This design was run with a modified .lib file in place of the original IHP SG13G2 PDK's. Gate delays, capacitances and power were changed (see the excerpt below), so these are not the results of the original IHP SG13G2. The PDK's .lef, .gds and wire RC files are unchanged.

`src/rtl/axi_pkg.sv`:
```
// Shared AXI definitions for the aligned read/write masters: FSM state
// encodings, RRESP codes, burst limits and the burst-length helper.
package axi_pkg;

    typedef enum logic [1:0] {
        S_IDLE = 2'd0,
        S_ADDR = 2'd1,
        S_DATA = 2'd2
    } state_t;

    localparam logic [1:0] RESP_OKAY   = 2'b00;
    localparam logic [1:0] RESP_EXOKAY = 2'b01;
    localparam logic [1:0] RESP_SLVERR = 2'b10;
    localparam logic [1:0] RESP_DECERR = 2'b11;

    localparam int PAGE_BYTES      = 4096;
    localparam int MAX_BURST_BEATS = 256;

    // ARLEN/AWLEN = min(beats-1, 255, beats left before the 4 KB page end).
    // beats is never zero when this is used.
    function automatic logic [7:0] burst_len(input logic [31:0] beats,
                                             input logic [31:0] room);
        logic [31:0] len;
        len = beats - 32'd1;
        if (len > 32'(MAX_BURST_BEATS - 1))
            len = 32'(MAX_BURST_BEATS - 1);
        if (room < len)
            len = room;
        return len[7:0];
    endfunction

endpackage

```
`src/rtl/axi_skid_buffer.sv`:
```
// Two-entry skid buffer. Output side is driven purely from registers and
// in_ready depends only on the fill level, so there is no combinational
// path from out_ready back to in_ready.
module axi_skid_buffer #(
    parameter int WIDTH = 8
) (
    input  logic             clk,
    input  logic             rst_n,
    input  logic [WIDTH-1:0] in_data,
    input  logic             in_valid,
    output logic             in_ready,
    output logic [WIDTH-1:0] out_data,
    output logic             out_valid,
    input  logic             out_ready,
    output logic             empty
);

    logic [WIDTH-1:0] mem [2];
    logic             wr_ptr;
    logic             rd_ptr;
    logic [1:0]       count;
    logic             push;
    logic             pop;

    assign push      = in_valid & in_ready;
    assign pop       = out_valid & out_ready;
    assign in_ready  = (count != 2'd2);
    assign out_valid = (count != 2'd0);
    assign out_data  = mem[rd_ptr];
    assign empty     = (count == 2'd0);

    // Storage, pointers and fill level.
    always_ff @(posedge clk or negedge rst_n) begin
        if (!rst_n) begin
            mem[0] <= '0;
            mem[1] <= '0;
            wr_ptr <= 1'b0;
            rd_ptr <= 1'b0;
            count  <= 2'd0;
        end else begin
            if (push) begin
                mem[wr_ptr] <= in_data;
                wr_ptr      <= ~wr_ptr;
            end
            if (pop)
                rd_ptr <= ~rd_ptr;
            count <= count + 2'(push) - 2'(pop);
        end
    end

endmodule

```
`src/rtl/axi_master_v4_read_aligned.sv`:
```
// AXI4 read master for beat-aligned transfers. Splits a byte request into
// INCR bursts (<= 256 beats, never crossing 4 KB) with one burst in flight.
// Optional macro AXI_RD_SKID_EN: registered 2-entry skid buffer on the user
// side instead of the combinational R passthrough.
//
//  state  | meaning
//  IDLE   | waiting for a request with a nonzero beat count
//  ADDR   | load AR fields, then hold ARVALID until ARREADY
//  DATA   | receiving the current burst, counted by r_cnt
module axi_master_v4_read_aligned
    import axi_pkg::*;
#(
    parameter int D_POWER = 3,
    parameter int D_WIDTH = 8 * (1 << D_POWER),
    parameter int B_WIDTH = 1 << D_POWER
) (
    input  logic               sys_clock,
    input  logic               async_reset,
    input  logic [31:0]        i_addr,
    input  logic [31:0]        i_len,
    input  logic               i_req,
    output logic               or_busy,
    output logic [1:0]         or_err,
    output logic [D_WIDTH-1:0] o_data,
    output logic               o_valid,
    input  logic               i_ready,
    output logic [31:0]        or_ar_addr,
    output logic [7:0]         or_ar_len,
    output logic [2:0]         o_ar_size,
    output logic               or_ar_valid,
    input  logic               i_ar_ready,
    input  logic [D_WIDTH-1:0] i_r_data,
    input  logic [1:0]         i_r_resp,
    input  logic               i_r_last,
    input  logic               i_r_valid,
    output logic               o_r_ready
);

    localparam int          AW            = 32 - D_POWER;
    localparam logic [31:0] PAGE_BEATS_M1 = 32'(PAGE_BYTES / B_WIDTH) - 32'd1;

    state_t         state, state_next;
    logic [31:D_POWER] r_addr;
    logic [AW-1:0]  r_beats;
    logic [7:0]     r_cnt;

    logic [AW-1:0]  beats_in;
    logic [AW-1:0]  beats_left;
    logic [31:0]    room;
    logic [7:0]     len_calc;
    logic           accept;
    logic           r_ready;
    logic           r_hs;
    logic           last_of_burst;
    logic           resp_err;
    logic           busy_done;
    logic           unused_ok;

    assign o_ar_size     = 3'(D_POWER);
    assign beats_in      = i_len[31:D_POWER];
    assign beats_left    = r_beats - AW'(1);
    assign room          = PAGE_BEATS_M1 - 32'(r_addr[11:D_POWER]);
    assign len_calc      = burst_len(32'(r_beats), room);
    assign accept        = (state == S_IDLE) && i_req && !or_busy && (beats_in != '0);
    assign r_hs          = i_r_valid & r_ready;
    assign last_of_burst = r_hs && (r_cnt == 8'd0);
    assign unused_ok     = ^{i_addr[D_POWER-1:0], i_len[D_POWER-1:0]};

`ifdef AXI_RD_SKID_EN
    logic skid_in_ready;
    logic skid_empty;

    assign r_ready   = skid_in_ready & (state == S_DATA);
    // Busy holds until the user has drained everything already taken from R.
    assign busy_done = (state == S_IDLE) && or_busy && skid_empty;

    axi_skid_buffer #(.WIDTH(D_WIDTH)) u_skid (
        .clk       (sys_clock),
        .rst_n     (async_reset),
        .in_data   (i_r_data),
        .in_valid  (i_r_valid & (state == S_DATA)),
        .in_ready  (skid_in_ready),
        .out_data  (o_data),
        .out_valid (o_valid),
        .out_ready (i_ready),
        .empty     (skid_empty)
    );
`else
    assign o_data    = i_r_data;
    assign o_valid   = i_r_valid & (state == S_DATA);
    assign r_ready   = i_ready & (state == S_DATA);
    // In passthrough the final R handshake is also the final user accept.
    assign busy_done = last_of_burst && (beats_left == '0);
`endif

    assign o_r_ready = r_ready;

    // Any SLVERR/DECERR sets the sticky response error bit.
    always_comb begin
        resp_err = 1'b0;
        case (i_r_resp)
            RESP_OKAY, RESP_EXOKAY:   resp_err = 1'b0;
            RESP_SLVERR, RESP_DECERR: resp_err = 1'b1;
        endcase
    end

    // State register.
    always_ff @(posedge sys_clock or negedge async_reset) begin
        if (!async_reset)
            state <= S_IDLE;
        else
            state <= state_next;
    end

    // Next-state logic; burst end comes from r_cnt, RLAST is only checked.
    always_comb begin
        state_next = state;
        case (state)
            S_IDLE: if (accept) state_next = S_ADDR;
            S_ADDR: if (or_ar_valid && i_ar_ready) state_next = S_DATA;
            S_DATA: if (last_of_burst) state_next = (beats_left != '0) ? S_ADDR : S_IDLE;
            default: state_next = S_IDLE;
        endcase
    end

    // Request latch, AR channel registers, beat counters and status flags.
    always_ff @(posedge sys_clock or negedge async_reset) begin
        if (!async_reset) begin
            r_addr      <= '0;
            r_beats     <= '0;
            r_cnt       <= 8'd0;
            or_ar_addr  <= 32'd0;
            or_ar_len   <= 8'd0;
            or_ar_valid <= 1'b0;
            or_busy     <= 1'b0;
            or_err      <= 2'b00;
        end else begin
            if (accept) begin
                r_addr  <= i_addr[31:D_POWER];
                r_beats <= beats_in;
                or_err  <= 2'b00;
                or_busy <= 1'b1;
            end else if (busy_done) begin
                or_busy <= 1'b0;
            end

            // First ADDR cycle loads the AR fields; they stay frozen while ARVALID is up.
            if (state == S_ADDR) begin
                if (!or_ar_valid) begin
                    or_ar_addr  <= {r_addr, {D_POWER{1'b0}}};
                    or_ar_len   <= len_calc;
                    or_ar_valid <= 1'b1;
                end else if (i_ar_ready) begin
                    or_ar_valid <= 1'b0;
                    r_addr      <= r_addr + AW'(or_ar_len) + AW'(1);
                    r_cnt       <= or_ar_len;
                end
            end

            if (r_hs) begin
                r_beats   <= beats_left;
                or_err[1] <= or_err[1] | resp_err;
                or_err[0] <= or_err[0] | (i_r_last != (r_cnt == 8'd0));
                if (r_cnt != 8'd0)
                    r_cnt <= r_cnt - 8'd1;
            end
        end
    end

endmodule

```
`config.mk`:
```
export PLATFORM = ihp-sg13g2
export DESIGN_NAME = axi_master_v4_read_aligned
export DESIGN_NICKNAME = d
export VERILOG_FILES = /design/src/rtl/axi_pkg.sv /design/src/rtl/axi_skid_buffer.sv /design/src/rtl/axi_master_v4_read_aligned.sv
export SDC_FILE = /design/constraint.sdc
export NUM_CORES = 1
export LEC_CHECK = 0
export BUFFER_PORTS_ARGS = -buffer_cell sg13g2_buf_4
export CAP_MARGIN = 20
export CORE_UTILIZATION = 30
export CTS_BUF_LIST = sg13g2_buf_16
export DETAILED_ROUTE_END_ITERATION = 10
export LIB_FILES = /design/modified/sg13g2_stdcell_typ_1p20V_25C.lib
export SLEW_MARGIN = 40
export SYNTH_ARGS = -nofsm -noshare
export SYNTH_HDL_FRONTEND = slang
export SYNTH_SLANG_ARGS = --single-unit
```
`constraint.sdc`:
```
create_clock -name sys_clock -period 1.59 [get_ports sys_clock]
set_input_delay 0.0795 -clock sys_clock [delete_from_list [all_inputs] [get_ports sys_clock]]
set_output_delay 0.0795 -clock sys_clock [all_outputs]
set_load 0.01 [all_outputs]
```
`ihp-sg13g2_excerpts/config.mk`:
```
# Excerpt of ihp-sg13g2/config.mk
# The design's config.mk overrides what is set with ?=.
export DONT_USE_CELLS += \
sg13g2_lgcp_1 \
sg13g2_sighold \
sg13g2_slgcp_1 \
sg13g2_dfrbp_2
export IO_PLACER_V ?= Metal2
export IO_PLACER_H ?= Metal3
export CORE_MARGIN ?= 17.5
export PLACE_DENSITY ?= 0.65
export MIN_ROUTING_LAYER    ?= Metal2
export MAX_ROUTING_LAYER    ?= Metal5
```
`ihp-sg13g2_excerpts/tech.lef`:
```
# Excerpt of ihp-sg13g2/lef/sg13g2_tech.lef
LAYER Metal1
  TYPE ROUTING ;
  DIRECTION HORIZONTAL ;
  PITCH 0.42 ;
  WIDTH 0.16 ;
END Metal1
LAYER Metal2
  TYPE ROUTING ;
  DIRECTION VERTICAL ;
  PITCH 0.48 ;
  WIDTH 0.20 ;
END Metal2
LAYER Metal3
  TYPE ROUTING ;
  DIRECTION HORIZONTAL ;
  PITCH 0.42 ;
  WIDTH 0.20 ;
END Metal3
LAYER Metal4
  TYPE ROUTING ;
  DIRECTION VERTICAL ;
  PITCH 0.48 ;
  WIDTH 0.20 ;
END Metal4
LAYER Metal5
  TYPE ROUTING ;
  DIRECTION HORIZONTAL ;
  PITCH 0.42 ;
  WIDTH 0.20 ;
END Metal5
# Excerpt of ihp-sg13g2/lef/sg13g2_stdcell.lef
SITE CoreSite
  CLASS CORE ;
  SIZE 0.48 BY 3.78 ;
END CoreSite
```
`ihp-sg13g2_excerpts/setRC.tcl`:
```
# Excerpt of ihp-sg13g2/setRC.tcl
# Resistance in kohm and capacitance in pF, per um of wire. Final timing uses extracted values instead.
set_layer_rc -layer Metal2 -resistance 2.53519E-03 -capacitance 1.69121E-04
set_layer_rc -layer Metal3 -resistance 1.54329E-03 -capacitance 1.82832E-04
set_layer_rc -layer Metal4 -resistance 6.31424E-04 -capacitance 1.66454E-04
set_layer_rc -layer Metal5 -resistance 6.84051E-04 -capacitance 8.57431E-05
set_wire_rc -signal -resistance 2.07259E-03 -capacitance 1.73072E-04
set_wire_rc -clock -resistance 2.48603E-03 -capacitance 1.44812E-04
```
`ihp-sg13g2_excerpts/modified/cells.lib`:
```
/* modified .lib: these are not the original PDK's values */
/* Excerpt of the modified library that the flow read. It holds, for a selection of cell families,
   the type with the most instances after synthesis of run 1. Some cells of the worst setup path
   after layout of run 1 are included. Some of that path's arcs have their delay table, with only
   the index points near the path's slews and loads. Of an arc's conditions, only those that set its
   delay on the path are kept. The other tables are samples, cut to their first index points. Other
   cells, attributes and tables are omitted. */
/* /design/modified/sg13g2_stdcell_typ_1p20V_25C.lib (modified) */
library (sg13g2_stdcell_typ_1p20V_25C) {
  delay_model : table_lookup;
  capacitive_load_unit (1,pf);
  leakage_power_unit : "1pW";
  time_unit : "1ns";
  voltage_unit : "1V";
  nom_voltage : 1.2;
  power_lut_template (POWER_7x7ds1) {
    variable_1 : input_transition_time;
    variable_2 : total_output_net_capacitance;
  }
  lu_table_template (TIMING_DELAY_7x7ds1) {
    variable_1 : input_net_transition;
    variable_2 : total_output_net_capacitance;
  }
  power_lut_template (passive_POWER_7x1ds1) {
    variable_1 : input_transition_time;
  }
  cell (sg13g2_a21oi_1) {
    area : 9.072;
    cell_leakage_power : 161.413;
    pin (Y) {
      direction : "output";
      function : "!((A1*A2)+B1)";
    }
    pin (A1) {
      direction : "input";
      capacitance : 0.00253169;
    }
    pin (A2) {
      direction : "input";
      capacitance : 0.00256157;
    }
    pin (B1) {
      direction : "input";
      capacitance : 0.00241776;
    }
  }
  cell (sg13g2_a22oi_1) {
    area : 10.8486;
    pin (Y) {
      direction : "output";
      function : "!((A1*A2)+(B1*B2))";
      timing () {
        related_pin : "A2";
        timing_sense : negative_unate;
        timing_type : combinational;
        when : "(A1 * B1)";
        cell_rise (TIMING_DELAY_7x7ds1) {
          index_1 ("0.0186, 0.0966");
          index_2 ("0.001, 0.0234, 0.039");
          values ( \
            "0.0718279, 0.224839, 0.329521", \
            "0.106982, 0.264363, 0.369692" \
          );
        }
      }
    }
    pin (A1) {
      direction : "input";
      capacitance : 0.00260703;
    }
    pin (A2) {
      direction : "input";
      capacitance : 0.00260038;
    }
    pin (B1) {
      direction : "input";
      capacitance : 0.00255181;
    }
    pin (B2) {
      direction : "input";
      capacitance : 0.00253293;
    }
  }
  cell (sg13g2_and2_1) {
    area : 9.072;
    cell_leakage_power : 348.153;
    pin (X) {
      direction : "output";
      function : "(A*B)";
      timing () {
        related_pin : "A";
        timing_sense : positive_unate;
        timing_type : combinational;
        cell_rise (TIMING_DELAY_7x7ds1) {
          index_1 ("0.0186, 0.0966");
          index_2 ("0.001, 0.0234");
          values ( \
            "0.0477342, 0.097259", \
            "0.0709108, 0.121136" \
          );
        }
      }
    }
    pin (A) {
      direction : "input";
      capacitance : 0.00241543;
    }
    pin (B) {
      direction : "input";
      capacitance : 0.00240931;
    }
  }
  cell (sg13g2_buf_1) {
    area : 7.2576;
    cell_leakage_power : 147.825;
    pin (X) {
      direction : "output";
      function : "A";
      timing () {
        related_pin : "A";
        timing_sense : positive_unate;
        timing_type : combinational;
        cell_rise (TIMING_DELAY_7x7ds1) {
          index_1 ("0.0186, 0.0966, 0.174");
          index_2 ("0.001, 0.0234");
          values ( \
            "0.0392637, 0.0910989", \
            "0.0655497, 0.11789", \
            "0.0819925, 0.134915" \
          );
        }
      }
      internal_power () {
        related_pin : "A";
        rise_power (POWER_7x7ds1) {
          index_1 ("0.0186, 0.0966");
          index_2 ("0.001, 0.0234, 0.039");
          values ( \
            "0.0054287, 0.0058182, 0.0058082", \
            "0.0051709, 0.00549015, 0.00556311" \
          );
        }
      }
    }
    pin (A) {
      direction : "input";
      capacitance : 0.00201442;
    }
  }
  cell (sg13g2_dfrbpq_1) {
    area : 48.9888;
    cell_leakage_power : 878.088;
    pin (Q) {
      direction : "output";
      function : "IQ";
      timing () {
        related_pin : "CLK";
        timing_sense : non_unate;
        timing_type : rising_edge;
        cell_fall (TIMING_DELAY_7x7ds1) {
          index_1 ("0.0186, 0.0966, 0.174");
          index_2 ("0.001, 0.0234");
          values ( \
            "0.182056, 0.246759", \
            "0.226435, 0.291287", \
            "0.256269, 0.321086" \
          );
        }
      }
    }
    pin (CLK) {
      direction : "input";
      capacitance : 0.00216035;
      internal_power () {
        rise_power (passive_POWER_7x1ds1) {
          index_1 ("0.0186, 0.0966");
          values ( \
            "0.00618621, 0.00596988" \
          );
        }
      }
    }
    pin (D) {
      direction : "input";
      capacitance : 0.0011073;
    }
    pin (RESET_B) {
      direction : "input";
      capacitance : 0.00396759;
    }
    ff (IQ,IQN) {
      clear : "RESET_B'";
      clocked_on : "CLK";
      next_state : "D";
    }
  }
  cell (sg13g2_inv_1) {
    area : 5.4432;
    cell_leakage_power : 125.376;
    pin (Y) {
      direction : "output";
      function : "!(A)";
      timing () {
        related_pin : "A";
        timing_sense : negative_unate;
        timing_type : combinational;
        cell_rise (TIMING_DELAY_7x7ds1) {
          index_1 ("0.0186, 0.0966");
          index_2 ("0.001, 0.0234, 0.039");
          values ( \
            "0.0224155, 0.0925376, 0.139669", \
            "0.0434184, 0.138843, 0.187853" \
          );
        }
      }
    }
    pin (A) {
      direction : "input";
      capacitance : 0.00272408;
    }
  }
  cell (sg13g2_mux2_1) {
    area : 18.144;
    cell_leakage_power : 386.752;
    pin (X) {
      direction : "output";
      function : "(!S*A0)+(S*A1)";
      timing () {
        related_pin : "S";
        timing_sense : positive_unate;
        timing_type : combinational;
        when : "(!A0 * A1)";
        cell_fall (TIMING_DELAY_7x7ds1) {
          index_1 ("0.0186, 0.0966");
          index_2 ("0.001, 0.0234");
          values ( \
            "0.090914, 0.146247", \
            "0.116525, 0.172049" \
          );
        }
      }
    }
    pin (A0) {
      direction : "input";
      capacitance : 0.00219663;
    }
    pin (A1) {
      direction : "input";
      capacitance : 0.00227884;
    }
    pin (S) {
      direction : "input";
      capacitance : 0.00398974;
    }
  }
  cell (sg13g2_nand2_1) {
    area : 7.2576;
    cell_leakage_power : 114.556;
    pin (Y) {
      direction : "output";
      function : "!(A*B)";
    }
    pin (A) {
      direction : "input";
      capacitance : 0.00199129;
    }
    pin (B) {
      direction : "input";
      capacitance : 0.0020549;
    }
  }
  cell (sg13g2_nand3_1) {
    area : 9.072;
    pin (Y) {
      direction : "output";
      function : "!(A*B*C)";
      timing () {
        related_pin : "A";
        timing_sense : negative_unate;
        timing_type : combinational;
        cell_fall (TIMING_DELAY_7x7ds1) {
          index_1 ("0.0966, 0.174");
          index_2 ("0.001, 0.0234");
          values ( \
            "0.0479002, 0.149786", \
            "0.0590869, 0.174107" \
          );
        }
      }
    }
    pin (A) {
      direction : "input";
      capacitance : 0.00198704;
    }
    pin (B) {
      direction : "input";
      capacitance : 0.00207655;
    }
    pin (C) {
      direction : "input";
      capacitance : 0.00205563;
    }
  }
  cell (sg13g2_nor2_1) {
    area : 7.2576;
    cell_leakage_power : 177.456;
    pin (Y) {
      direction : "output";
      function : "!(A+B)";
    }
    pin (A) {
      direction : "input";
      capacitance : 0.00294946;
    }
    pin (B) {
      direction : "input";
      capacitance : 0.00283149;
    }
  }
  cell (sg13g2_nor3_2) {
    area : 16.3296;
    pin (Y) {
      direction : "output";
      function : "!(A+B+C)";
      timing () {
        related_pin : "C";
        timing_sense : negative_unate;
        timing_type : combinational;
        cell_fall (TIMING_DELAY_7x7ds1) {
          index_1 ("0.174, 0.3294, 0.6408");
          index_2 ("0.001, 0.0468, 0.078");
          values ( \
            "0.0543906, 0.156197, 0.200116", \
            "0.0677191, 0.208145, 0.264289", \
            "0.0840272, 0.283749, 0.360884" \
          );
        }
      }
    }
    pin (A) {
      direction : "input";
      capacitance : 0.0055869;
    }
    pin (B) {
      direction : "input";
      capacitance : 0.00557925;
    }
    pin (C) {
      direction : "input";
      capacitance : 0.00540469;
    }
  }
  cell (sg13g2_o21ai_1) {
    area : 9.072;
    cell_leakage_power : 162.099;
    pin (Y) {
      direction : "output";
      function : "!((A1+A2)*B1)";
      timing () {
        related_pin : "A2";
        timing_sense : negative_unate;
        timing_type : combinational;
        cell_rise (TIMING_DELAY_7x7ds1) {
          index_1 ("0.0186, 0.0966, 0.174");
          index_2 ("0.001, 0.0234, 0.039");
          values ( \
            "0.0731047, 0.270455, 0.40467", \
            "0.109872, 0.31499, 0.449645", \
            "0.135678, 0.358494, 0.493696" \
          );
        }
      }
      internal_power () {
        related_pin : "B1";
        rise_power (POWER_7x7ds1) {
          index_1 ("0.0186, 0.0966");
          index_2 ("0.001, 0.0234, 0.039");
          values ( \
            "0.00165709, 0.00215961, 0.00215215", \
            "0.00150703, 0.00192866, 0.00196679" \
          );
        }
      }
    }
    pin (A1) {
      direction : "input";
      capacitance : 0.00229265;
    }
    pin (A2) {
      direction : "input";
      capacitance : 0.00227161;
    }
    pin (B1) {
      direction : "input";
      capacitance : 0.00218255;
    }
  }
  cell (sg13g2_or2_1) {
    area : 9.072;
    cell_leakage_power : 168.896;
    pin (X) {
      direction : "output";
      function : "(A+B)";
      timing () {
        related_pin : "A";
        timing_sense : positive_unate;
        timing_type : combinational;
        cell_rise (TIMING_DELAY_7x7ds1) {
          index_1 ("0.0186, 0.0966, 0.174");
          index_2 ("0.001, 0.0234");
          values ( \
            "0.0411477, 0.0893089", \
            "0.0682772, 0.11682", \
            "0.0857728, 0.134951" \
          );
        }
      }
    }
    pin (A) {
      direction : "input";
      capacitance : 0.00237;
    }
    pin (B) {
      direction : "input";
      capacitance : 0.00220524;
    }
  }
  cell (sg13g2_tiehi) {
    area : 7.2576;
    cell_leakage_power : 148.649;
    pin (L_HI) {
      direction : "output";
      function : "1";
    }
  }
  cell (sg13g2_xnor2_1) {
    area : 14.5152;
    cell_leakage_power : 420.697;
    pin (Y) {
      direction : "output";
      function : "!(A^B)";
      timing () {
        related_pin : "A";
        timing_sense : non_unate;
        timing_type : combinational;
        cell_rise (TIMING_DELAY_7x7ds1) {
          index_1 ("0.0186, 0.0966, 0.174");
          index_2 ("0.001, 0.0234, 0.039");
          values ( \
            "0.055484, 0.190143, 0.281874", \
            "0.0835766, 0.222955, 0.315057", \
            "0.101028, 0.251294, 0.344192" \
          );
        }
      }
    }
    pin (A) {
      direction : "input";
      capacitance : 0.00483474;
    }
    pin (B) {
      direction : "input";
      capacitance : 0.00437595;
    }
  }
}
```
(results with the modified .lib)
# Word-level counts from Yosys, hierarchy flattened
# Index checks and enable logic that the tools add are counted.
[totals]
out_inout_bits = 113
reg_bits = 109
in_bits = 137
[op_classes]
mux = 25
n_lt_le_gt_ge = 2
n_addsub = 6
n_bitwise = 6
eq_ne = 9
n_reduce_logical = 20
[ops]
columns = ["op", "n"]
rows = [
  ["2-to-1 mux 29 bit", 6],
  ["nonzero test 29 bit", 2],
  ["2-to-1 mux 8 bit", 6],
  ["> comparator 32 x 8 -> 1 bit (second input constant)", 1],
  ["less-than comparator 32 bit", 1],
  ["2-to-1 mux 32 bit", 1],
  ["subtractor 29 x 1 -> 30 bit (second input constant)", 1],
  ["adder 29 x 1 -> 29 bit (second input constant)", 1],
  ["adder 29 x 8 -> 29 bit", 1],
  ["logical NOT 29 bit", 1],
  ["subtractor 29 x 1 -> 29 bit (second input constant)", 1],
  ["2-to-1 mux 2 bit", 5],
  ["subtractor 9 x 9 -> 10 bit (first input constant)", 1],
  ["logical NOT 8 bit", 1],
  ["nonzero test 8 bit", 1],
  ["subtractor 8 x 1 -> 8 bit (second input constant)", 1],
  ["equality test 2 bit (second input constant)", 3],
  ["logical AND 1 bit", 6],
  ["!= test 2 bit (second input constant)", 3],
  ["one-hot mux 2 bit (3 select lines)", 1],
  ["2-to-1 mux 1 bit", 5],
  ["equality test 2 x 1 -> 1 bit (second input constant)", 2],
  ["logical NOT 2 bit", 2],
  ["nonzero test 2 bit", 2],
  ["other kinds (9)", 13],
]

# Longest topological paths before layout
# Gate-level depths: netlist of run 1.
[depth]
depth_word = 8
ltp_mapped = 13

# Worst setup path before layout of run 1
# Ideal clock, no wire load.
[synth_timing]
kind = "register -> register"
start = "register or_ar_len[0]"
end = "register r_addr[29] in the netlist's numbering"
period_less_slack_ns = 1.607
arrival_ns = 1.466
n_path_buf = 1
setup_slack_ns = -0.017
required_time_ns = 1.449
setup_time_ns = 0.141
path_stages_with_launch = 11
cell_sequence = "dfrbpq_1 -> nor2_2 -> a21o_1 -> a221oi_1 -> or3_1 -> a21o_2 -> o21ai_1 -> buf_4 -> nor3_2 -> nor2b_2 -> mux2_1"
[synth_between]
elab_chain_cells = 5
[synth_lines]
columns = ["item", "line_no", "source"]
rows = [
  ["start, declared", "axi_master_v4_read_aligned.sv:28", "output logic [7:0] or_ar_len,"],
  ["start signal, assigned", "axi_master_v4_read_aligned.sv:151", "or_ar_len <= len_calc;"],
  ["adder 29 x 8 -> 29 bit", "axi_master_v4_read_aligned.sv:155", "r_addr <= r_addr + AW'(or_ar_len) + AW'(1);"],
  ["adder 29 x 1 -> 29 bit", "axi_master_v4_read_aligned.sv:155", ""],
  ["2-to-1 mux 29 bit", "axi_master_v4_read_aligned.sv:153", "end else if (i_ar_ready) begin"],
  ["2-to-1 mux 29 bit", "axi_master_v4_read_aligned.sv:149", "if (!or_ar_valid) begin"],
  ["2-to-1 mux 29 bit", "axi_master_v4_read_aligned.sv:148", "if (state == S_ADDR) begin"],
  ["end signal, assigned", "axi_master_v4_read_aligned.sv:139", "r_addr <= i_addr[31:D_POWER];"],
  ["end signal, assigned", "axi_master_v4_read_aligned.sv:155", ""],
  ["end, declared", "axi_master_v4_read_aligned.sv:43", "logic [31:D_POWER] r_addr;"],
]
# No other way between the ends.
# A chain may end at the register's enable or synchronous reset.

# Worst setup path after layout of run 1
[layout_timing]
start = "register r_beats[3]"
end = "register or_ar_len[0]"
[layout_between]
elab_chain_cells = 5
[layout_lines]
columns = ["item", "line_no", "source"]
rows = [
  ["start, declared", "axi_master_v4_read_aligned.sv:44", "logic [AW-1:0] r_beats;"],
  ["start signal, assigned", "axi_master_v4_read_aligned.sv:140", "r_beats <= beats_in;"],
  ["start signal, assigned", "axi_master_v4_read_aligned.sv:161", "r_beats <= beats_left;"],
  ["subtractor 29 x 1 -> 30 bit (*)", "axi_pkg.sv:24", "len = beats - 32'd1;"],
  ["> comparator 32 x 8 -> 1 bit", "axi_pkg.sv:25", "if (len > 32'(MAX_BURST_BEATS - 1))"],
  ["2-to-1 mux 32 bit (*)", "axi_pkg.sv:25", ""],
  ["less-than comparator 32 bit", "axi_pkg.sv:27", "if (room < len)"],
  ["2-to-1 mux 8 bit (*)", "axi_pkg.sv:27", ""],
]
# Mark *: on every way between the ends. The rest lies on a longest branch, timed or not.

# Use of the excerpt's cells after synthesis of run 1
[synth_cells_by_type]
columns = ["lib_cell", "n", "area_um2"]
rows = [
  ["buf_1", 119, 863.7],
  ["dfrbpq_1", 109, 5339.8],
  ["o21ai_1", 91, 825.6],
  ["nor2_1", 70, 508.0],
  ["nand2_1", 68, 493.5],
  ["inv_1", 49, 266.7],
  ["a21oi_1", 45, 408.2],
  ["nand3_1", 26, 235.9],
  ["mux2_1", 25, 453.6],
  ["a22oi_1", 21, 227.8],
  ["and2_1", 20, 181.4],
  ["xnor2_1", 9, 130.6],
  ["or2_1", 5, 45.4],
  ["nor3_2", 2, 32.7],
  ["tiehi", 1, 7.3],
  ["types not in the excerpt (20)", 145, 1727.3],
  ["total", 805, 11747.4],
]

# Cell delays on the worst setup path of the routed design of run 1
# Extracted parasitics: loads include the wires, and delays are computed at the effective capacitance, not at the whole load.
[layout_path_start]
kind = "register -> register"
launch_clock_arrival_ns = 0.1541
[layout_path_arcs]
columns = ["lib_cell", "pins", "edge_in_out", "wire_delay_in_ns", "in_slew_ns", "load_pF", "arc_delay_ns", "out_arrival_ns"]
rows = [
  ["dfrbpq_1", "CLK to Q", "rise to fall", 0.0000, 0.0202, 0.0121, 0.2149, 0.3691],
  ["buf_1", "A to X", "fall to fall", 0.0000, 0.0536, 0.0169, 0.0845, 0.4536],
  ["nor4_2", "A to Y", "fall to rise", 0.0001, 0.0482, 0.0067, 0.1549, 0.6086],
  ["buf_1", "A to X", "rise to rise", 0.0001, 0.1221, 0.0061, 0.0829, 0.6915],
  ["buf_1", "A to X", "rise to rise", 0.0001, 0.0294, 0.0067, 0.0561, 0.7476],
  ["a21oi_2", "A1 to Y", "rise to fall", 0.0001, 0.0288, 0.0086, 0.0657, 0.8135],
  ["a22oi_1", "A2 to Y", "fall to rise", 0.0001, 0.0575, 0.0096, 0.1492, 0.9627],
  ["nand3_1", "A to Y", "rise to fall", 0.0001, 0.1363, 0.0048, 0.0719, 1.0348],
  ["a221oi_1", "C1 to Y", "fall to rise", 0.0000, 0.0556, 0.0073, 0.1428, 1.1776],
  ["nor3_2", "C to Y", "rise to fall", 0.0001, 0.1819, 0.0066, 0.0678, 1.2454],
  ["a21o_1", "A1 to X", "fall to fall", 0.0000, 0.0468, 0.0092, 0.1475, 1.3930],
  ["buf_8", "A to X", "fall to fall", 0.0001, 0.0533, 0.0269, 0.0701, 1.4631],
  ["buf_1", "A to X", "fall to fall", 0.0002, 0.0207, 0.0056, 0.0513, 1.5146],
  ["mux2_1", "S to X", "fall to fall", 0.0000, 0.0212, 0.0097, 0.1133, 1.6280],
  ["o21ai_1", "A2 to Y", "fall to rise", 0.0001, 0.0450, 0.0022, 0.0963, 1.7245],
]
[layout_path_end]
arrival_ns = 1.7245
required_time_ns = 1.5923
setup_slack_ns = -0.1322

(results with the modified .lib)
==> results.sh, run 1 <==
export IMPL_outcome="complete, but fails checks"
export IMPL_violations="fanout limit, setup timing"
export IMPL_synth_simple_gate_area_share=0.217
export IMPL_max_stage_delay_ns=0.21
export IMPL_dp_hpwl_um=22100
export IMPL_p_seq_frac=0.368
export IMPL_cts_buffers=17
export IMPL_ctsHtreeMaxLevel=4
export IMPL_cts_tree="done"
export IMPL_die_area_um2=54200
export IMPL_critical_path_top_delay_family="compound AO/OA/AOI/OAI gates"
export IMPL_holdWs_ns=0.0855
export IMPL_ff2ff_setup_slack_ns=-0.13
export IMPL_synthFlopType="dfrbpq_1"
export IMPL_finalWirelength_um=28000
export IMPL_worstReg2RegStart="r_beats[3]$_DFFE_PN0P_"
export IMPL_syn_inst=805
export IMPL_switchingPower_uw=3190
export IMPL_synth_compound_area_frac=0.168
export IMPL_overflow=0
export IMPL_start_util=0.309
export IMPL_switching_share=0.330
export IMPL_holdPathEnd="r_beats[14]$_DFFE_PN0P_"
export IMPL_grt_pass1_vias=6345
export IMPL_synth_cell_types=35
export IMPL_setup_violations=10
export IMPL_synth_top_area_share=0.455
export IMPL_synthXorXnorAreaFrac=0.0148
export IMPL_critPathCaptureType="register"
export IMPL_holdBufCountCts=0
export IMPL_path_buf_inv=5
export IMPL_drv_slew=0
export IMPL_crit_top_cell="buf_1"
export IMPL_place_ws_ns=-0.100
export IMPL_yosysMostFrequentCell="buf_1"
export IMPL_period_needed_ns=1.72
export IMPL_syn_avg_cell_area_um2=14.6
export IMPL_wire_per_inst_um=27.9
export IMPL_rows=51
export IMPL_chipWidth_um=233
export IMPL_synth_comb_area_leader="simple AND/OR/NAND/NOR gates"
export IMPL_power_density_nw_per_um2=650
export IMPL_grt_start_max_net_pins=17
export IMPL_num_antenna_cells=0
export IMPL_crit_chain="buf_1 -> nor4_2 -> buf_1 -> buf_1 -> a21oi_2 -> a22oi_1 -> nand3_1 -> a221oi_1 -> nor3_2 -> a21o_1 -> buf_8 -> buf_1 -> mux2_1 -> o21ai_1"
export IMPL_grt_pass1_wl_um=42500
export IMPL_hold_depth=3
export IMPL_reg2reg_depth=14
export IMPL_hold_class="input port to register"
export IMPL_antenna_found_initial=0
export IMPL_ys_ff_latch=109
export IMPL_yosysTopAreaCell="dfrbpq_1"
export IMPL_dr_pass1_iters=4
export IMPL_path_class="register to register"
export IMPL_rsz0062_at_grt="yes"
export IMPL_grt_usage=0.0675
export IMPL_drv_fanout=1
export IMPL_vdd_drop_max_mv=13.2
export IMPL_drive_gt1_frac=0.196
export IMPL_die_h_um=233
export IMPL_internal_power_uw=6480
export IMPL_finalHoldViolCount=0
export IMPL_cp_max_fo=6
export IMPL_core_area_um2=38000
export IMPL_timing_fmax_ghz=0.581
export IMPL_cts_sinks=109
export IMPL_critPathArrivalTime_ns=1.72
export IMPL_io_buffers=108
export IMPL_layout_nets=1126
export IMPL_ctsRootBufferMaster="buf_16"
export IMPL_synth_area_um2=11700
export IMPL_drtIter0Drc=317
export IMPL_min_delay_start="i_len[17]"
export IMPL_setup_ws_ns=-0.132
export IMPL_area_growth_pct=26.7
export IMPL_yosys_warnings=1
export IMPL_synth_area_leaders="dfrbpq_1 45%, buf_1 7.4%, o21ai_1 7.0%, nor2_1 4.3%, nand2_1 4.2%"
export IMPL_synth_common_cells="119 x buf_1, 109 x dfrbpq_1, 91 x o21ai_1"
export IMPL_relSlewSlack=0.874
export IMPL_leakage_uw=3.72
export IMPL_ios=250
export IMPL_required_ns=1.59
export IMPL_tapCellCount=0
export IMPL_path_clk_slew_ns=0.02
export IMPL_drc_errors=0
export IMPL_cap_violations=0
export IMPL_synthMuxAreaShare=0.0386
export IMPL_cts_buffer_depth=2
export IMPL_skew_ns=0.0151
export IMPL_ant_nets=0
export IMPL_clk_latency_ns=0.17
export IMPL_num_vias=6155
export IMPL_synth_seq_area_share=0.455
export IMPL_gp_congestion=0.530
export IMPL_cp_slowest_cell="dfrbpq_1"
export IMPL_r2r_end="or_ar_len[0]$_DFFE_PN0P_"
export IMPL_min_period_over_period=1.08
export IMPL_viasPerCell=6.14
export IMPL_share_comb_of_total_power=0.401
export IMPL_cp_start_kind="register"
export IMPL_clkPwrFrac=0.232
export IMPL_tightest_slew_ns=0.316
-- metrics by stage --
stage / TNS (ns) / instances / instance area, um^2 / utilization / total power (uW)
global placement: -0.163 / 942 / 13600 / 0.357 / 6850
finish: -0.558 / 1002 / 14900 / 0.391 / 9670
floorplan: -0.000367 / 809 / 11800 / - / 5290
CTS: -0.228 / 987 / 14600 / 0.384 / 9340
detailed placement: -0.673 / 942 / 13600 / 0.357 / 6920
global route: -3.20 / 1002 / 14900 / 0.391 / 10300
-- cell families after synthesis --
group / Yosys count
AO/OA/AOI/OAI: 193
AND/OR/NAND/NOR: 287
flip-flops: 109
buffers and inverters: 177
other: 2
XOR/XNOR: 12
multiplexers: 25
-- metal layers --
metal	wire length [um]	global-route usage	vias up	share of wire
Metal2	13800	0.155	2825	0.49
Metal1	-	-	3188	-
Metal4	612	0.00217	2	0.022
Metal3	13500	0.116	140	0.48
Metal5	4	0	-	0.00014
-- final cells by class --
type	count	area [um^2]
sequential	109	5350
clock buffer	17	771
tie	6	43.5
fill	2418	23100
timing repair buffer	289	3110
clock inverter	15	81.6
multi-input combinational	517	5260
inverter	49	267
-- placed cells by master, fill, tap and decap left out, drive strengths merged --
master	instances
a21o	7
a21oi	45
a221oi	29
a22oi	21
and2	20
and3	8
and4	4
buf	306
dfrbpq	109
inv	64
mux2	25
nand2	68
nand2b	14
nand3	26
nand3b	7
nand4	6
nor2	72
nor2b	6
nor3	24
nor4	24
o21ai	91
or2	5
or3	3
tiehi	2
tielo	4
xnor2	9
xor2	3
-- state kept, by name, summed over array words and instances (netlist names) --
name and count:
r_addr 29, state 2, or_ar_addr 29, or_ar_valid 1
or_ar_len 8, or_busy 1, or_err 2, r_cnt 8
r_beats 29
-- worst reg2reg max path, stage delays in order, from the launching register on --
cell	delay, ns
dfrbpq_1	0.21
buf_1	0.08
nor4_2	0.16
buf_1	0.08
buf_1	0.06
a21oi_2	0.07
a22oi_1	0.15
nand3_1	0.07
a221oi_1	0.14
nor3_2	0.07
a21o_1	0.15
buf_8	0.07
buf_1	0.05
mux2_1	0.11
o21ai_1	0.10
-- what timing repair did --
item                                    CTS  global route
gates cloned                              0             0
resized for setup                        12            31
endpoints found under the setup margin   20            31
setup buffers                            13            16
pin swaps                                19            26
-- power groups by stage --
stage | clock network (uW) | logic [uW] | registers (uW)
after CTS | 2280 | 3510 | 3560
after global placement | 0 | 3320 | 3520
after floorplan | 0 | 1850 | 3440
after detailed placement | 0 | 3370 | 3550
after global routing | 2360 | 4310 | 3670
final | 2240 | 3880 | 3560
-- worst max-delay path by stage --
stage,startpoint,endpoint,slack [ns],depth (start not counted)
2_1_floorplan,r_addr[3]$_DFF_PN0_,r_addr[29]$_DFF_PN0_,-0.0004,11
3_3_place_gp,r_beats[1]$_DFFE_PN0P_,or_ar_len[0]$_DFFE_PN0P_,-0.03,11
3_5_place_dp,r_beats[0]$_DFFE_PN0P_,or_ar_len[6]$_DFFE_PN0P_,-0.10,11
4_1_cts,r_beats[1]$_DFFE_PN0P_,or_ar_len[6]$_DFFE_PN0P_,-0.06,13
5_1_grt,r_beats[1]$_DFFE_PN0P_,or_ar_len[6]$_DFFE_PN0P_,-0.20,11
6_report,r_beats[3]$_DFFE_PN0P_,or_ar_len[0]$_DFFE_PN0P_,-0.13,14
Power figures use the tool's default switching activity.
==> run 2, diff against run 1 <==
CORE_MARGIN = 20   (was unset)
PLACE_DENSITY_LB_ADDON = 0.08   (was unset)
(results with the modified .lib)
==> run 2 against run 1 <==
  * The run still ends with fanout limit, setup timing unresolved
  * Maximum frequency decreased by 3.4%
  * Largest power group unchanged
  * Sequential power about the same
  * Combinational power increased by 3%
  * Largest cell class unchanged
  * Clock power about the same
==> results.sh, run 2 (synthesized netlist as in run 1, its figures left out) <==
export IMPL_use_metal3=0.125
export IMPL_grt_usage=0.0727
export IMPL_cts_buffers=17
export IMPL_outcome="complete, but fails checks"
export IMPL_grt_pass1_vias=6769
export IMPL_die_h_um=238
export IMPL_skew_ns=0.00581
export IMPL_largestRegisters="or_ar_addr x29, r_addr x29, r_beats x29"
export IMPL_drv_slew=0
export IMPL_antenna_found_initial=0
export IMPL_cp_max_fo=2
export IMPL_regArea_um2=5360
export IMPL_hold_class="input port to register"
export IMPL_startpoint="r_addr[3]$_DFF_PN0_"
export IMPL_clk_latency_ns=0.16
export IMPL_cp_start_kind="register"
export IMPL_vdd_drop_max_mv=11.5
export IMPL_cap_violations=0
export IMPL_overflow=0
export IMPL_hold_depth=3
export IMPL_metal2_usage=0.165
export IMPL_grt_start_max_net_pins=17
export IMPL_power_density_nw_per_um2=646
export IMPL_grt_busiest_layer="Metal2"
export IMPL_dr_pass1_iters=5
export IMPL_cts_tree="done"
export IMPL_rows=51
export IMPL_layout_nets=1176
export IMPL_num_vias=6490
export IMPL_drv_fanout=1
export IMPL_start_util=0.309
export IMPL_drc_errors=0
export IMPL_holdWs_ns=0.0777
export IMPL_dp_hpwl_um=24900
export IMPL_die_area_um2=56600
export IMPL_final_cell_mix="186 x buf_1, 109 x buf_4, 100 x dfrbpq_1"
export IMPL_drtIter0Drc=289
export IMPL_path_class="register to register"
export IMPL_layout_commonest_cell="buf_1"
export IMPL_holdPathEnd="r_beats[15]$_DFFE_PN0P_"
export IMPL_cts_buffer_depth=2
export IMPL_finalWirelength_um=31500
export IMPL_critPathArrivalTime_ns=1.79
export IMPL_ff2ff_setup_slack_ns=-0.19
export IMPL_area_growth_pct=29.6
export IMPL_drive_gt1_frac=0.195
export IMPL_num_antenna_cells=0
export IMPL_dpl_cell_count=970
export IMPL_required_ns=1.60
export IMPL_ctsRootBufferMaster="buf_16"
export IMPL_min_delay_start="i_len[18]"
export IMPL_rsz0062_at_grt="yes"
export IMPL_path_clk_slew_ns=0.02
export IMPL_timing_fmax_ghz=0.561
export IMPL_io_buffers=108
export IMPL_chipWidth_um=238
export IMPL_tapCellCount=0
export IMPL_grt_pass1_wl_um=47400
export IMPL_multi_input_area_um2=5290
export IMPL_tightest_slew_ns=0.226
export IMPL_fin_tns_setup_ns=-3.09
export IMPL_stdcell_area_um2=15200
export IMPL_min_period_over_period=1.12
export IMPL_instances_no_fill=1052
export IMPL_worstReg2RegStart="r_addr[3]$_DFF_PN0_"
export IMPL_relSlewSlack=0.910
export IMPL_wire_per_inst_um=29.9
export IMPL_setup_ws_ns=-0.193
export IMPL_core_area_um2=38000
export IMPL_ios=250
export IMPL_period_needed_ns=1.78
export IMPL_place_area_um2=13800
export IMPL_cts_sinks=109
export IMPL_violations="fanout limit, setup timing"
export IMPL_reg2reg_depth=24
export IMPL_gp_congestion=0.529
export IMPL_setup_violations=29
export IMPL_finalHoldViolCount=0
export IMPL_ctsHtreeMaxLevel=4
export IMPL_critPathCaptureType="register"
export IMPL_grtUsagemetal4=0.00450
export IMPL_fillers=2436
export IMPL_viasPerCell=6.17
export IMPL_leakage_uw=3.65
export IMPL_ant_nets=0
export IMPL_r2r_end="r_addr[4]$_DFF_PN0_"
[run 2: cell count changes in the layout (fill, tap and decap cells not counted), sizes merged]
cell,change
buf,+50
[run 2: what timing repair did]
item,4_1_cts,5_1_grt
endpoints found under the hold margin,0,0
setup buffers,36,18
pin swaps,26,25
setup endpoints to repair,27,33
gates resized for setup,15,34
hold buffers,0,0
[run 2: where the power goes]
group / total, uW / internal (uW) / switching (uW)
registers: 3580 / 3000 / 581
clock network: 2260 / 1490 / 768
logic: 3980 / 2000 / 1980
[run 2: through the flow]
step | util | total power [uW] | worst slack (ns)
global route | 0.400 | 10600 | -0.315
finish | 0.400 | 9830 | -0.193
detailed placement | 0.362 | 7090 | -0.150
CTS | 0.393 | 9630 | -0.109
global placement | 0.362 | 7040 | -0.112
floorplan | - | 5290 | -0.000367
[run 2: final cells by class]
| type | instances | area share |
|---|---|---|
| clock buffers | 17 | 0.0507 |
| clock inverters | 15 | 0.00536 |
| inverters | 49 | 0.0175 |
| multi-input cells | 517 | 0.347 |
| flip-flops and latches | 109 | 0.352 |
| tie cells | 6 | 0.00286 |
| repair buffers | 339 | 0.225 |
[run 2: how the worst max path moves through the flow]
stage and to:
6_report r_addr[4]$_DFF_PN0_, 2_1_floorplan r_addr[29]$_DFF_PN0_, 3_5_place_dp r_addr[14]$_DFF_PN0_, 3_3_place_gp r_addr[15]$_DFF_PN0_, 5_1_grt r_addr[14]$_DFF_PN0_, 4_1_cts r_addr[14]$_DFF_PN0_
[run 2: worst max-delay path, cell delays in order, from the launching register on]
cell and delay (ns):
dfrbpq_2 0.22, nor2_2 0.04, buf_1 0.05, buf_1 0.05, buf_1 0.05, buf_1 0.05
buf_1 0.05, buf_1 0.05, buf_1 0.05, buf_1 0.05, buf_2 0.05, buf_2 0.05
buf_2 0.05, buf_2 0.05, buf_2 0.05, buf_1 0.05, buf_1 0.05, buf_1 0.05
buf_1 0.06, buf_1 0.05, buf_1 0.06, buf_2 0.06, xnor2_1 0.10, o21ai_1 0.14
a21oi_1 0.11
[run 2: metal layers]
layer	wire (um)	vias up
Metal2	15700	3017
Metal3	14900	179
Metal1	-	3290
Metal4	908	4
Metal5	4	-
==> run 3, diff against run 2 <==
REMOVE_ABC_BUFFERS = 1   (was unset)
(results with the modified .lib)
==> run 3 against run 2 <==
  * The flow still finishes with violations (fanout limit, setup timing)
  * Die area unchanged
  * Critical path depth decreased by 12
  * First-iteration DRC count decreased by 0.69%
  * Combinational power decreased by 6.5%
  * Core utilization decreased by 0.96 points
  * Maximum frequency increased by 8.0%
  * Clock-buffer cell count unchanged
  * Global-route usage increased by 0.68 points
  * Register-to-register slack improved by 0.13 ns
  * Sequential share of layout area increased by 0.83 points
  * Setup slack improved by 0.13 ns
==> results.sh, run 3 (synthesized netlist as in run 1, its figures left out) <==
export IMPL_dp_hpwl_um=27700
export IMPL_tightest_slew_ns=0.266
export IMPL_holdBufCountCts=0
export IMPL_antenna_found_initial=0
export IMPL_grt_usage=0.0794
export IMPL_layout_commonest_cell="buf_1"
export IMPL_timing_fmax_ghz=0.606
export IMPL_dpl_cell_count=962
export IMPL_grt_pass1_wl_um=51200
export IMPL_largestRegisters="or_ar_addr x29, r_addr x29, r_beats x29"
export IMPL_violations="fanout limit, setup timing"
export IMPL_finalWirelength_um=34100
export IMPL_finalHoldViolCount=0
export IMPL_stdcell_area_um2=14900
export IMPL_postLayoutCoreUtil=0.391
export IMPL_final_cell_mix="166 x buf_1, 111 x buf_4, 103 x dfrbpq_1"
export IMPL_drv_fanout=1
export IMPL_cap_violations=0
export IMPL_hold_depth=3
export IMPL_dr_pass1_iters=4
export IMPL_ios=250
export IMPL_clkPwrFrac=0.233
export IMPL_rsz0062_at_grt="yes"
export IMPL_min_period_over_period=1.04
export IMPL_holdPathEnd="r_beats[15]$_DFFE_PN0P_"
export IMPL_tapCellCount=0
export IMPL_vdd_drop_max_mv=6.92
export IMPL_fin_tns_setup_ns=-0.677
export IMPL_ff2ff_setup_slack_ns=-0.06
export IMPL_start_util=0.309
export IMPL_critPathCaptureType="register"
export IMPL_critPathArrivalTime_ns=1.65
export IMPL_worstReg2RegStart="r_beats[1]$_DFFE_PN0P_"
export IMPL_wire_per_inst_um=34.0
export IMPL_viasPerCell=6.35
export IMPL_p_seq_frac=0.375
export IMPL_wl_metal3_um=16700
export IMPL_ctsRootBufferMaster="buf_16"
export IMPL_grt_start_max_net_pins=17
export IMPL_cts_buffers=17
export IMPL_wl_metal2_um=15200
export IMPL_die_area_um2=56600
export IMPL_drtIter0Drc=287
export IMPL_die_h_um=238
export IMPL_ctsHtreeMaxLevel=4
export IMPL_overflow=0
export IMPL_setup_ws_ns=-0.0607
export IMPL_cp_start_kind="register"
export IMPL_clk_latency_ns=0.16
export IMPL_chipWidth_um=238
export IMPL_num_antenna_cells=0
export IMPL_instances_no_fill=1004
export IMPL_path_class="register to register"
export IMPL_switching_share=0.334
export IMPL_skew_ns=0.00581
export IMPL_outcome="complete, but fails checks"
export IMPL_drc_errors=0
export IMPL_hold_class="input port to register"
export IMPL_path_clk_slew_ns=0.02
export IMPL_num_vias=6375
export IMPL_cts_sinks=109
export IMPL_required_ns=1.59
export IMPL_holdWs_ns=0.0668
export IMPL_cts_tree="done"
export IMPL_relSlewSlack=0.894
export IMPL_wl_metal4_um=645
export IMPL_r2r_end="or_ar_len[0]$_DFFE_PN0P_"
export IMPL_crit_chain="buf_1 -> nor4_2 -> buf_1 -> a21oi_1 -> a22oi_1 -> nand3_1 -> a221oi_1 -> nor3_2 -> a21o_1 -> buf_8 -> mux2_1 -> o21ai_1"
export IMPL_cts_buffer_depth=2
export IMPL_gp_congestion=0.542
export IMPL_cp_max_fo=6
export IMPL_max_stage_delay_ns=0.23
export IMPL_grt_pass1_vias=6924
export IMPL_share_comb_of_total_power=0.392
export IMPL_setup_violations=25
export IMPL_place_area_um2=13700
export IMPL_drive_gt1_frac=0.188
export IMPL_power_density_nw_per_um2=638
export IMPL_reg2reg_depth=12
export IMPL_rows=51
export IMPL_core_area_um2=38000
export IMPL_period_needed_ns=1.65
export IMPL_min_delay_start="i_len[18]"
export IMPL_switchingPower_uw=3170
export IMPL_drv_slew=0
export IMPL_area_growth_pct=26.5
export IMPL_cp_slowest_cell="dfrbpq_2"
export IMPL_leakage_uw=3.70
export IMPL_internal_power_uw=6310
export IMPL_ant_nets=0
export IMPL_crit_top_cell="buf_1"
export IMPL_layout_nets=1140
export IMPL_io_buffers=108
-- run 3: cell types whose count changed in the layout (fill, tap and decap cells not counted), moves of 2 or more --
| cell | change |
|---|---|
| buf_2 | -17 |
| buf_4 | +2 |
| nand2_1 | -4 |
| dfrbpq_1 | +3 |
| inv_1 | -12 |
| a21oi_1 | +2 |
| nand2_2 | +4 |
| a21oi_2 | -2 |
| dfrbpq_2 | -3 |
| buf_1 | -20 |
-- run 3: what timing repair did --
action	CTS	global route
setup buffers	21	7
gates resized for setup	19	17
endpoints found under the setup margin	27	32
pin swaps	32	24
cloned	0	0
-- run 3: stage by stage --
stage,setup slack (ns),total power (uW)
finish,-0.0607,9480
global placement,-0.0946,7020
detailed placement,-0.0997,7060
floorplan,-0.529,5060
global route,-0.250,10200
CTS,-0.0697,9490
-- run 3: layout make-up --
class	count	area (um^2)
clock buffers	17	771
clock inverters	3	16.3
fillers	2466	23200
inverters	49	267
multi-input cells	517	5290
flip-flops and latches	109	5350
tie cells	6	43.5
repair buffers	303	3120
-- run 3: critical path, delay by kind of cell (launching register included) --
family / cells / cell delay [ns]
mux: 1 / 0.10
compound gates: 5 / 0.64
simple gates: 3 / 0.29
flops: 1 / 0.23
buf+inv: 3 / 0.22
-- run 3: power by group through the flow --
stage	combinational [uW]	sequential (uW)	clock, uW
2_1_floorplan	1510	3550	0
3_3_place_gp	3490	3530	0
3_5_place_dp	3510	3550	0
4_1_cts	3680	3560	2250
5_1_grt	4210	3690	2350
6_report	3720	3550	2210
-- run 3: worst max path at each step --
stage	start	end	cells past startpoint	slack (ns)
after floorplan	i_len[30]	r_addr[30]$_DFF_PN0_	6	-0.53
after global placement	r_addr[4]$_DFF_PN0_	r_addr[16]$_DFF_PN0_	12	-0.09
after detailed placement	r_addr[4]$_DFF_PN0_	r_addr[20]$_DFF_PN0_	12	-0.1
after CTS	or_ar_len[1]$_DFFE_PN0P_	r_addr[29]$_DFF_PN0_	12	-0.07
after global routing	r_addr[4]$_DFF_PN0_	r_addr[15]$_DFF_PN0_	13	-0.25
final	r_beats[1]$_DFFE_PN0P_	or_ar_len[0]$_DFFE_PN0P_	12	-0.06
-- run 3: layer usage --
metal / track usage / up-vias / part of all wire
Metal2: 0.162 / 2974 / 0.45
Metal5: 0.0123 / - / 0.046
Metal4: 0.00198 / 64 / 0.019
Metal1: - / 3195 / -
Metal3: 0.142 / 142 / 0.49
